[config.mk]
export PLATFORM = ihp-sg13g2
export DESIGN_NAME = fft_r2_merge
export DESIGN_NICKNAME = d
export VERILOG_FILES = /design/src/rtl/fft_pkg.sv /design/src/rtl/fft_twiddle_rom.sv /design/src/rtl/fft_r2_merge.sv
export SDC_FILE = /design/constraint.sdc
export NUM_CORES = 2
export LEC_CHECK = 0
export BUFFER_PORTS_ARGS = -buffer_cell sg13g2_buf_2
export CAP_MARGIN = 20
export CELL_PAD_IN_SITES_DETAIL_PLACEMENT = 1
export CELL_PAD_IN_SITES_GLOBAL_PLACEMENT = 1
export CORE_ASPECT_RATIO = 1.25
export CORE_UTILIZATION = 46
export DETAILED_ROUTE_END_ITERATION = 12
export PLACE_DENSITY = 0.72
export SYNTH_ARGS = -nofsm -noshare
export SYNTH_HDL_FRONTEND = slang
export SYNTH_SLANG_ARGS = --single-unit
[constraint.sdc]
create_clock -name clk -period 12.2 [get_ports clk]
set_clock_uncertainty 0.2 [all_clocks]
set_input_delay 3.66 -clock clk [delete_from_list [all_inputs] [get_ports clk]]
set_output_delay 3.66 -clock clk [all_outputs]
set_load 0.005 [all_outputs]
[src/rtl/fft_pkg.sv]
// Shared constants, FSM state type and twiddle generator for the radix-2 merge stage.
// Twiddles are Q3.14 in an 18-bit signed word; W^k = cos(2*pi*k/N) - j*sin(2*pi*k/N).
package fft_pkg;

    localparam int  TW_W      = 18;
    localparam int  TW_FRAC   = 14;
    localparam int  RND_CONST = 1 << (TW_FRAC - 1);
    localparam real PI        = 3.14159265358979323846;

    typedef enum logic [1:0] {
        ST_IDLE  = 2'd0,
        ST_RUN   = 2'd1,
        ST_DRAIN = 2'd2,
        ST_DONE  = 2'd3
    } state_t;

    // Elaboration-time only: real component of W^k (im=0) or imaginary component (im=1),
    // scaled by 2^TW_FRAC and rounded to nearest.
    function automatic int tw_value(input int k, input int log2n, input bit im);
        real a;
        real x;
        a = 2.0 * PI * real'(k) / real'(1 << log2n);
        x = im ? -$sin(a) : $cos(a);
        x = x * real'(1 << TW_FRAC);
        return (x >= 0.0) ? $rtoi(x + 0.5) : -$rtoi(0.5 - x);
    endfunction

endpackage

[src/rtl/fft_twiddle_rom.sv]
// Twiddle ROM for k = 0..N/2-1 with one registered read cycle, so the twiddle lines up
// with the input-buffer read stage of the butterfly pipeline.
module fft_twiddle_rom
    import fft_pkg::*;
#(
    parameter int LOG2N = 4
) (
    input  logic                    i_clk,
    input  logic [LOG2N-2:0]        i_addr,
    output logic signed [TW_W-1:0]  o_tw_r,
    output logic signed [TW_W-1:0]  o_tw_i
);

    localparam int HALF = 1 << (LOG2N - 1);

    logic signed [TW_W-1:0] w_cos [HALF];
    logic signed [TW_W-1:0] w_sin [HALF];

    for (genvar g = 0; g < HALF; g++) begin : g_tab
        localparam int TW_RE = tw_value(g, LOG2N, 1'b0);
        localparam int TW_IM = tw_value(g, LOG2N, 1'b1);
        assign w_cos[g] = TW_W'(TW_RE);
        assign w_sin[g] = TW_W'(TW_IM);
    end

    always_ff @(posedge i_clk) begin
        o_tw_r <= w_cos[i_addr];
        o_tw_i <= w_sin[i_addr];
    end

endmodule

[src/rtl/fft_r2_merge.sv]
// Final radix-2 merge of two N/2-point spectra: X[k] = E[k] + W^k O[k], X[k+N/2] = E[k] - W^k O[k].
// One butterfly per cycle through a read / multiply / round-add-write pipeline.
module fft_r2_merge
    import fft_pkg::*;
#(
    parameter int DW    = 18,
    parameter int LOG2N = 4,
    parameter int SCALE = 0
) (
    input  logic                   clk,
    input  logic                   rst,
    input  logic                   start,
    input  logic                   in_we,
    input  logic                   in_sel,
    input  logic [LOG2N-2:0]       in_addr,
    input  logic signed [DW-1:0]   in_r,
    input  logic signed [DW-1:0]   in_i,
    input  logic [LOG2N-1:0]       out_addr,
    output logic signed [DW:0]     out_r,
    output logic signed [DW:0]     out_i,
    output logic                   busy,
    output logic                   done,
    output logic                   ovf
);

    localparam int HALF = 1 << (LOG2N - 1);
    localparam int AW   = LOG2N - 1;
    localparam int OW   = DW + 1;
    localparam int PW   = DW + TW_W;
    localparam int SW   = PW + 1;
    localparam int RW   = SW - TW_FRAC;
    localparam int XW   = RW + 1;

    function automatic logic signed [RW-1:0] round_tw(input logic signed [SW-1:0] v);
        logic signed [SW-1:0] t;
        t = v + SW'(RND_CONST);
        return RW'(t >>> TW_FRAC);
    endfunction

    function automatic logic signed [XW-1:0] scale_sum(input logic signed [XW-1:0] v);
        if (SCALE != 0)
            return (v + XW'(1)) >>> 1;
        else
            return v;
    endfunction

    // A value fits the output width when all bits from the output sign bit upward agree.
    function automatic logic sat_hit(input logic signed [XW-1:0] v);
        return !((&v[XW-1:OW-1]) || !(|v[XW-1:OW-1]));
    endfunction

    function automatic logic signed [OW-1:0] sat_ow(input logic signed [XW-1:0] v);
        if (!sat_hit(v))
            return v[OW-1:0];
        else if (v[XW-1])
            return {1'b1, {(OW-1){1'b0}}};
        else
            return {1'b0, {(OW-1){1'b1}}};
    endfunction

    state_t            r_state;
    logic [AW-1:0]     r_k;
    logic              r_busy;
    logic              r_done;
    logic              r_ovf;

    logic signed [DW-1:0] r_e_r [HALF];
    logic signed [DW-1:0] r_e_i [HALF];
    logic signed [DW-1:0] r_o_r [HALF];
    logic signed [DW-1:0] r_o_i [HALF];

    logic signed [OW-1:0] r_xlo_r [HALF];
    logic signed [OW-1:0] r_xlo_i [HALF];
    logic signed [OW-1:0] r_xhi_r [HALF];
    logic signed [OW-1:0] r_xhi_i [HALF];
    logic signed [OW-1:0] r_out_r;
    logic signed [OW-1:0] r_out_i;

    logic                 r_vld_p1, r_vld_p2, r_vld_p3;
    logic [AW-1:0]        r_k_p1, r_k_p2, r_k_p3;
    logic signed [DW-1:0] r_er_p1, r_ei_p1, r_or_p1, r_oi_p1;
    logic signed [DW-1:0] r_er_p2, r_ei_p2;
    logic signed [PW-1:0] r_m_rr_p2, r_m_ii_p2, r_m_ri_p2, r_m_ir_p2;
    logic signed [OW-1:0] r_xa_r_p3, r_xa_i_p3, r_xb_r_p3, r_xb_i_p3;

    logic signed [TW_W-1:0] w_tw_r, w_tw_i;
    logic signed [RW-1:0]   w_pr, w_pi;
    logic signed [XW-1:0]   w_a_r, w_a_i, w_b_r, w_b_i;
    logic                   w_sat_hit;
    logic                   w_in_wr;

    assign w_in_wr = in_we && ((r_state == ST_IDLE) || (r_state == ST_DONE));

    always_ff @(posedge clk) begin
        if (rst) begin
            r_state <= ST_IDLE;
            r_k     <= '0;
            r_busy  <= 1'b0;
            r_done  <= 1'b0;
            r_ovf   <= 1'b0;
        end else begin
            r_done <= 1'b0;
            unique case (r_state)
                ST_IDLE: begin
                    if (start) begin
                        r_state <= ST_RUN;
                        r_k     <= '0;
                        r_busy  <= 1'b1;
                        r_ovf   <= 1'b0;
                    end
                end
                ST_RUN: begin
                    r_k <= r_k + 1'b1;
                    if (r_k == AW'(HALF - 1))
                        r_state <= ST_DRAIN;
                end
                ST_DRAIN: begin
                    // Only the final write stage may still be in flight; it completes this edge.
                    if (!r_vld_p1 && !r_vld_p2) begin
                        r_state <= ST_DONE;
                        r_busy  <= 1'b0;
                        r_done  <= 1'b1;
                    end
                end
                ST_DONE: r_state <= ST_IDLE;
                default: r_state <= ST_IDLE;
            endcase
            if (w_sat_hit)
                r_ovf <= 1'b1;
        end
    end

    always_ff @(posedge clk) begin
        if (w_in_wr) begin
            if (!in_sel) begin
                r_e_r[in_addr] <= in_r;
                r_e_i[in_addr] <= in_i;
            end else begin
                r_o_r[in_addr] <= in_r;
                r_o_i[in_addr] <= in_i;
            end
        end
    end

    always_ff @(posedge clk) begin
        if (rst) begin
            r_vld_p1 <= 1'b0;
            r_vld_p2 <= 1'b0;
            r_vld_p3 <= 1'b0;
        end else begin
            r_vld_p1 <= (r_state == ST_RUN);
            r_vld_p2 <= r_vld_p1;
            r_vld_p3 <= r_vld_p2;
        end
    end

    fft_twiddle_rom #(
        .LOG2N (LOG2N)
    ) u_tw (
        .i_clk  (clk),
        .i_addr (r_k),
        .o_tw_r (w_tw_r),
        .o_tw_i (w_tw_i)
    );

    // Stage p1: input buffer read (twiddle arrives from the ROM in the same cycle).
    always_ff @(posedge clk) begin
        r_k_p1  <= r_k;
        r_er_p1 <= r_e_r[r_k];
        r_ei_p1 <= r_e_i[r_k];
        r_or_p1 <= r_o_r[r_k];
        r_oi_p1 <= r_o_i[r_k];
    end

    // Stage p2: full-precision partial products of O[k] * W^k.
    always_ff @(posedge clk) begin
        r_k_p2    <= r_k_p1;
        r_er_p2   <= r_er_p1;
        r_ei_p2   <= r_ei_p1;
        r_m_rr_p2 <= r_or_p1 * w_tw_r;
        r_m_ii_p2 <= r_oi_p1 * w_tw_i;
        r_m_ri_p2 <= r_or_p1 * w_tw_i;
        r_m_ir_p2 <= r_oi_p1 * w_tw_r;
    end

    // Stage p3: round product, add/subtract, optional halving, saturate; write next edge.
    assign w_pr  = round_tw(SW'(r_m_rr_p2) - SW'(r_m_ii_p2));
    assign w_pi  = round_tw(SW'(r_m_ri_p2) + SW'(r_m_ir_p2));
    assign w_a_r = scale_sum(XW'(r_er_p2) + XW'(w_pr));
    assign w_a_i = scale_sum(XW'(r_ei_p2) + XW'(w_pi));
    assign w_b_r = scale_sum(XW'(r_er_p2) - XW'(w_pr));
    assign w_b_i = scale_sum(XW'(r_ei_p2) - XW'(w_pi));
    assign w_sat_hit = r_vld_p2 &&
        (sat_hit(w_a_r) || sat_hit(w_a_i) || sat_hit(w_b_r) || sat_hit(w_b_i));

    always_ff @(posedge clk) begin
        r_k_p3    <= r_k_p2;
        r_xa_r_p3 <= sat_ow(w_a_r);
        r_xa_i_p3 <= sat_ow(w_a_i);
        r_xb_r_p3 <= sat_ow(w_b_r);
        r_xb_i_p3 <= sat_ow(w_b_i);
    end

    // Output buffer: N entries split by address MSB so both butterfly legs write in one cycle.
    always_ff @(posedge clk) begin
        if (r_vld_p3) begin
            r_xlo_r[r_k_p3] <= r_xa_r_p3;
            r_xlo_i[r_k_p3] <= r_xa_i_p3;
            r_xhi_r[r_k_p3] <= r_xb_r_p3;
            r_xhi_i[r_k_p3] <= r_xb_i_p3;
        end
    end

    always_ff @(posedge clk) begin
        if (rst) begin
            r_out_r <= '0;
            r_out_i <= '0;
        end else if (out_addr[AW]) begin
            r_out_r <= r_xhi_r[out_addr[AW-1:0]];
            r_out_i <= r_xhi_i[out_addr[AW-1:0]];
        end else begin
            r_out_r <= r_xlo_r[out_addr[AW-1:0]];
            r_out_i <= r_xlo_i[out_addr[AW-1:0]];
        end
    end

    assign out_r = r_out_r;
    assign out_i = r_out_i;
    assign busy  = r_busy;
    assign done  = r_done;
    assign ovf   = r_ovf;

endmodule

# After elaboration in Yosys (flattened, before gate mapping)
# Memories as Yosys holds them, arrays and structs flattened. A register that Yosys moved wholly into a read port is not among the register bits.
# Index checks and enable logic that the tools add are counted.
# Widths: inputs -> output; s select.
# totals
regBits	314
latchBits	0
ramBits	1184
rom_bits	288
inputBits	48
output_inout_bits	41
elab_cells	125
mem_count	10
# op_classes
add_sub_neg	9
n_mul	4
div_mod_pow	0
magnitude_cmp	0
eq_ne	7
n_shift	0
muxes	31
bitwise_logic	2
n_reduce_logical	39
# memory_table
name	depth	word_bits	read_ports	rd_ports_with_merged_regs	write_ports	line	source
r_xhi_i	8	19	1	0	1	fft_r2_merge.sv:75	logic signed [OW-1:0] r_xhi_i [HALF];
r_xhi_r	8	19	1	0	1	fft_r2_merge.sv:74	logic signed [OW-1:0] r_xhi_r [HALF];
r_xlo_i	8	19	1	0	1	fft_r2_merge.sv:73	logic signed [OW-1:0] r_xlo_i [HALF];
r_xlo_r	8	19	1	0	1	fft_r2_merge.sv:72	logic signed [OW-1:0] r_xlo_r [HALF];
(name not given)	8	18	1	1	0	fft_twiddle_rom.sv:27	o_tw_r <= w_cos[i_addr];
(name not given)	8	18	1	1	0	fft_twiddle_rom.sv:28	o_tw_i <= w_sin[i_addr];
4 more memories	-	-	-	-	-	-	
# op_table
cell	n
$mux 19	10
$mul 18x18->36	4
$add 37x15->37 const B	2
$add 18x23->24	2
$sub 18x23->24	2
$add 36x36->37	1
$sub 36x36->37	1
$reduce_and 6->1	4
$reduce_or 6->1	4
$mux 1	14
$logic_not 1->1	10
$logic_or 1x1->1	8
$pmux 2 s4	1
$reduce_bool 2->1	4
$mux 2	3
$ne 2x2->1 const B	3
$pmux 3 s2	1
$reduce_and 3->1	2
$eq 2x2->1 const B	2
$not 3->4	1
$reduce_and 2->1	2
$add 3x1->3 const B	1
$eq 3x3->1 const B	1
$logic_and 1x1->1	3
other kinds (6)	6

# Longest topological paths before layout
# depth
ltp_word	13
depth_mapped	46
ltp_nobuf	33

# Hierarchy
# From an unflattened synthesis, not the netlist that was laid out.
# hier_totals
cells_unflattened	16210
area_unflattened_um2	244510.7
# modules_own_cells
mod	instances	cells_per_inst	area_per_inst_um2
fft_r2_merge	1	16143	243148.1
fft_twiddle_rom	1	67	1362.6

# Worst setup path after synthesis
# Ideal clock, no wire load.
# synth_timing
kind	input to register
from	input out_addr[2]
to	register r_out_i[18] (netlist: out_i[18])
setup_time_ns	0.122
arrival_time_ns	4.817
slack_ns	7.061
stages	6
path_cell_list	buf_1 -> buf_1 -> buf_1 -> mux4_1 -> mux4_1 -> nor2b_1
# synth_via
elab_chain_len	2
word_cells_on_any_way	3
# synth_rtl
item	line	source
start, declared	fft_r2_merge.sv:18	input logic [LOG2N-1:0] out_addr,
$mem_v2 8x19, on equally long branches	-	
$mux 19 (*)	fft_r2_merge.sv:218	end else if (out_addr[AW]) begin
end signal, assigned	fft_r2_merge.sv:220	r_out_i <= r_xhi_i[out_addr[AW-1:0]];
end signal, assigned	fft_r2_merge.sv:223	r_out_i <= r_xlo_i[out_addr[AW-1:0]];
end, declared	fft_r2_merge.sv:77	logic signed [OW-1:0] r_out_i;
# Mark *: on every way between the ends. The rest lies on a longest branch, timed or not.
# A chain may end at the register's enable or synchronous reset.

# Final worst setup path
# layout_timing
from	register u_tw.o_tw_r[4]
to	register r_m_ir_p2[34]
# layout_via
elab_chain_len	1
# layout_rtl
item	line	source
start, declared	fft_twiddle_rom.sv:10	output logic signed [TW_W-1:0] o_tw_r,
$mul 18x18->36	fft_r2_merge.sv:183	r_m_ir_p2 <= r_oi_p1 * w_tw_r;
end signal, assigned	fft_r2_merge.sv:183	
end, declared	fft_r2_merge.sv:83	logic signed [PW-1:0] r_m_rr_p2, r_m_ii_p2, r_m_ri_p2, r_m_ir_p2;
# No other way between the ends.

==> results.md <==
Floorplanning:
- The number of well taps is 0.
- 89 I/O pins were placed.
- The starting density of the core is 0.462.
- The die footprint is 563000 um^2.
- The floorplan step set the die width to 675 um.
- The height of the die is 834 um.
- The core region is 510000 um^2.
- The row count is 211.

Logic synthesis:
- Counting distinct cell types in the post-synthesis netlist gives 44.
- For this run, the number of Yosys warnings is 1.
- The fraction of synthesized cell area taken by the top area cell type is 0.328.
- Synthesis handed over a netlist of 15200 instances.
- Sorting the synthesized cells by how often they occur yields xnor2_1 (1777), nand2_1 (1713), dfrbpq_1 (1575), o21ai_1 (1350), mux2_1 (1317).
- The synthesized area per cell is 15.4 um^2.
- After synthesis the cells add up to 235000 um^2.
- The cell taking the most area after synthesis is dfrbpq_1.
- The synthesized design contains 1575 register bits.
- The most used flip-flop cell after synthesis is dfrbpq_1.
- By area the synthesized netlist is led by dfrbpq_1 (33%), xnor2_1 (11%), mux2_1 (10%).
- The sequential element share of the synthesized area is 0.328.
- The most frequent cell after synthesis is xnor2_1.

Timing:
- Measured against its own limit, the worst slew margin works out to 0.412.
- Setup violations remaining at the end of the flow were counted as 0.
- After routing, the total negative slack on setup checks comes to 0 ns.
- The count of pins over their slew limit is 0.
- The post-route fraction of the period consumed by the critical path is 0.561.
- The hold violation count in the final report is 1.
- The actual slew at the worst max-slew pin is 1.47 ns.
- Setup repair after global routing left no endpoint under its margin.
- The smallest clock period supported by the final layout is computed as 6.84 ns.
- The worst path meets setup with 5.36 ns of slack.
- The worst-case hold slack is -0.00311 ns.
- The number of max-fanout violations in the final report is 0.
- Static timing analysis puts the maximum clock frequency at 146 MHz.

Clocking:
- The depth of the CTS H-tree is 5.
- The tree is rooted in a buf_16.
- The clock network latency to the later pin of the worst-skew pair is 0.45 ns.
- The clock passes through at most 4 buffers.
- Buffers inserted to repair hold after CTS numbered 4.
- The number of clock sinks seen by CTS is 1575.
- The number of buffers created by CTS is 239.
- The clock edge transition at the registers on the reported setup and hold paths is 0.03 ns.
- The quantity of gates resized following cts is 0.
- The clock tree from TritonCTS is done.
- After clock tree synthesis, the setup repair step added 0 buffers.

Critical path:
- In this design, the stage delay of the slowest critical-path cell is 0.39 ns.
- The worst setup path is captured at a register.
- The reg-to-reg critical path startpoint is u_tw.o_tw_r[4]$_DFF_P_.
- The worst reg-to-reg setup slack is 5.36 ns.
- Measured in cells, the most critical reg-to-reg path has a length of 39.
- The type of the setup path with the least slack is register to register.
- The endpoint identified for the worst register-to-register timing path is r_m_ir_p2[34]$_DFF_P_.
- The worst setup path is launched from a register.
- The data arrival time of the critical path is 6.93 ns.
- In this run the worst path has a maximum fanout of 8.
- For this design, the slowest cell found on the critical path is a221oi_1.
- At the worst endpoint, the required time is 12.29 ns.
- The most numerous cell type found on the critical path is o21ai_1.

Run status:
- The checks that failed: hold timing.
- The flow ran to the end, but the final reports show violations.

Finish:
- After the last flow step, the layout net total stands at 16400.
- The post-layout instance count excluding filler cells is 16400.
- The area growth from synthesis to final layout is 5.57%.
- The finished cells cover 248000 um^2.
- The fraction of layout cells with a size suffix above 1 is 0.0300.

Drt:
- After the first detailed-routing iteration, the DRC count stood at 7468.
- The routed layout has 106000 vias.
- The residual DRC count is 0.
- The via density per instance is 6.47.
- For this block, wires on Metal2 add up to 307000 um.
- The first-pass iteration count of the detailed router is 5.
- The routed wirelength normalized by instance count is 35.1 um.
- In this run the remaining antenna-violating nets after routing total 0.
- Detailed routing placed a total of 36000 um of wire on Metal4.
- After detailed routing, the total wire length is 575000 um.
- The Metal3 wirelength from detailed routing is 231000 um.

Place:
- The placed cell count is 16100.
- In this run the tool buffered the top-level ports with 88 buffer cells.
- The total half-perimeter wirelength after legalization and detailed placement is 470000 um.
- The worst setup timing slack at the placement stage is 5.48 ns.
- The cell area after placement is 236000 um^2.
- The routability congestion estimate from global placement is 0.529.

Power and ir drop:
- VDD sags by at most 10.0 mV.
- Dividing total power by cell area gives a power density of 93.1 nW/um^2.
- The reported leakage power is 16100 nW.

Min path:
- The startpoint of the worst hold path is r_k_p2[2]$_DFF_P_.
- The endpoint with the worst hold slack is r_k_p3[2]$_DFF_P_.
- The worst hold path belongs to the class register to register.
- The number of cells on the worst hold path is 0.

Global routing:
- The first global-routing pass estimated 834000 um of wire.
- The number of antenna violations at the first check in global routing came to 17.
- The largest net degree at the start of global routing is 9.
- Across every metal layer, demand over resource in global routing totals 0.127.
- The total overflow left after global routing is 0.
- The number of global-route vias before repair is 106000.

Flow run:
- The max-capacitance violation count is 0.
-- placed cells by master, fill, tap and decap left out, types with 6 or more instances in the layout --
cell type / n
and3_1: 61
nor2_2: 20
or4_1: 6
buf_16: 257
a22oi_1: 225
nand2_2: 40
xnor2_1: 1777
inv_1: 357
a221oi_1: 112
nor2b_1: 253
o21ai_1: 1350
or2_1: 184
buf_2: 88
mux4_1: 334
or3_1: 48
mux2_1: 1317
tiehi: 1575
and2_1: 267
dfrbpq_1: 1575
nand2b_1: 328
and4_1: 20
nor3_2: 10
nor3_1: 160
inv_2: 9
or2_2: 6
antennanp: 8
nand4_1: 114
nor4_1: 41
nor2b_2: 6
a21oi_1: 833
nor2_1: 985
buf_1: 1055
a21o_1: 316
xor2_1: 617
nand2_1: 1713
nand3b_1: 32
a21oi_2: 41
nand3_1: 234
-- where the power goes --
group | internal (W) | switching, W
combinational | 0.00343 | 0.00558
clock | 0.00307 | 0.00165
sequential | 0.00861 | 0.000747
total | 0.0151 | 0.00798
-- cell families (layout without fill, tap and decap cells) --
kind of cell	Yosys count	in the layout	synth area share
AO/OA/AOI/OAI	2878	2878	0.121
XOR/XNOR	2394	2394	0.148
buffers and inverters	2207	1775	0.0878
flip-flops	1575	1575	0.328
multiplexers	1651	1651	0.156
other	1	1583	0.0000309
AND/OR/NAND/NOR	4536	4536	0.159
-- layer usage --
metal	track usage	share of wire	up-vias
Metal5	0.000497	0.0022	-
Metal2	0.326	0.53	49800
Metal1	-	-	53100
Metal3	0.185	0.40	3105
Metal4	0.00946	0.063	56
-- sequential cells by signal, summed over array words and instances, names as in the netlist, 144 cells and up --
register and count:
r_xhi_r 152, r_o_r 144, r_e_i 144, r_xlo_i 152
r_xhi_i 152, r_e_r 144, r_o_i 144, r_xlo_r 152
-- worst max-delay path: cells and delay by family (launching register included) --
kind | cells | cell delay (ns)
DFF | 1 | 0.29
and+or+nand+nor | 11 | 1.38
buffers and inverters | 7 | 1.41
AOI/OAI and AO/OA | 21 | 3.43
-- how the worst max path moves through the flow --
stage	start	end	slack, ns	depth (start not counted)
finish	u_tw.o_tw_r[4]$_DFF_P_	r_m_ir_p2[34]$_DFF_P_	5.36	39
global route	u_tw.o_tw_r[4]$_DFF_P_	r_m_ir_p2[30]$_DFF_P_	4.76	40
CTS	r_oi_p1[3]$_DFF_P_	r_m_ir_p2[30]$_DFF_P_	5.45	38
detailed placement	u_tw.o_tw_r[4]$_DFF_P_	r_m_ir_p2[30]$_DFF_P_	5.48	40
global placement	r_oi_p1[3]$_DFF_P_	r_m_ir_p2[30]$_DFF_P_	5.59	37
floorplan	out_addr[2]	out_i[18]$_SDFF_PP0_	7.06	6
-- stage by stage --
step / utilization / total power [W]
2_1_floorplan: - / 0.0164
5_1_grt: 0.487 / 0.0244
3_5_place_dp: 0.464 / 0.0185
3_3_place_gp: 0.464 / 0.0183
4_1_cts: 0.487 / 0.0232
6_report: 0.487 / 0.0231
-- layout make-up --
cell class | instances | area, um^2
Timing Repair Buffer | 1147 | 8520
Sequential cell | 1575 | 77200
Antenna cell | 8 | 43.5
Clock buffer | 259 | 11700
Multi-Input combinational cell | 11500 | 137000
Inverter | 367 | 2030
Tie cell | 1575 | 11400
Clock inverter | 2 | 12.7
Fill cell | 34700 | 261000
Note: power is estimated with default switching activity, not from simulation.
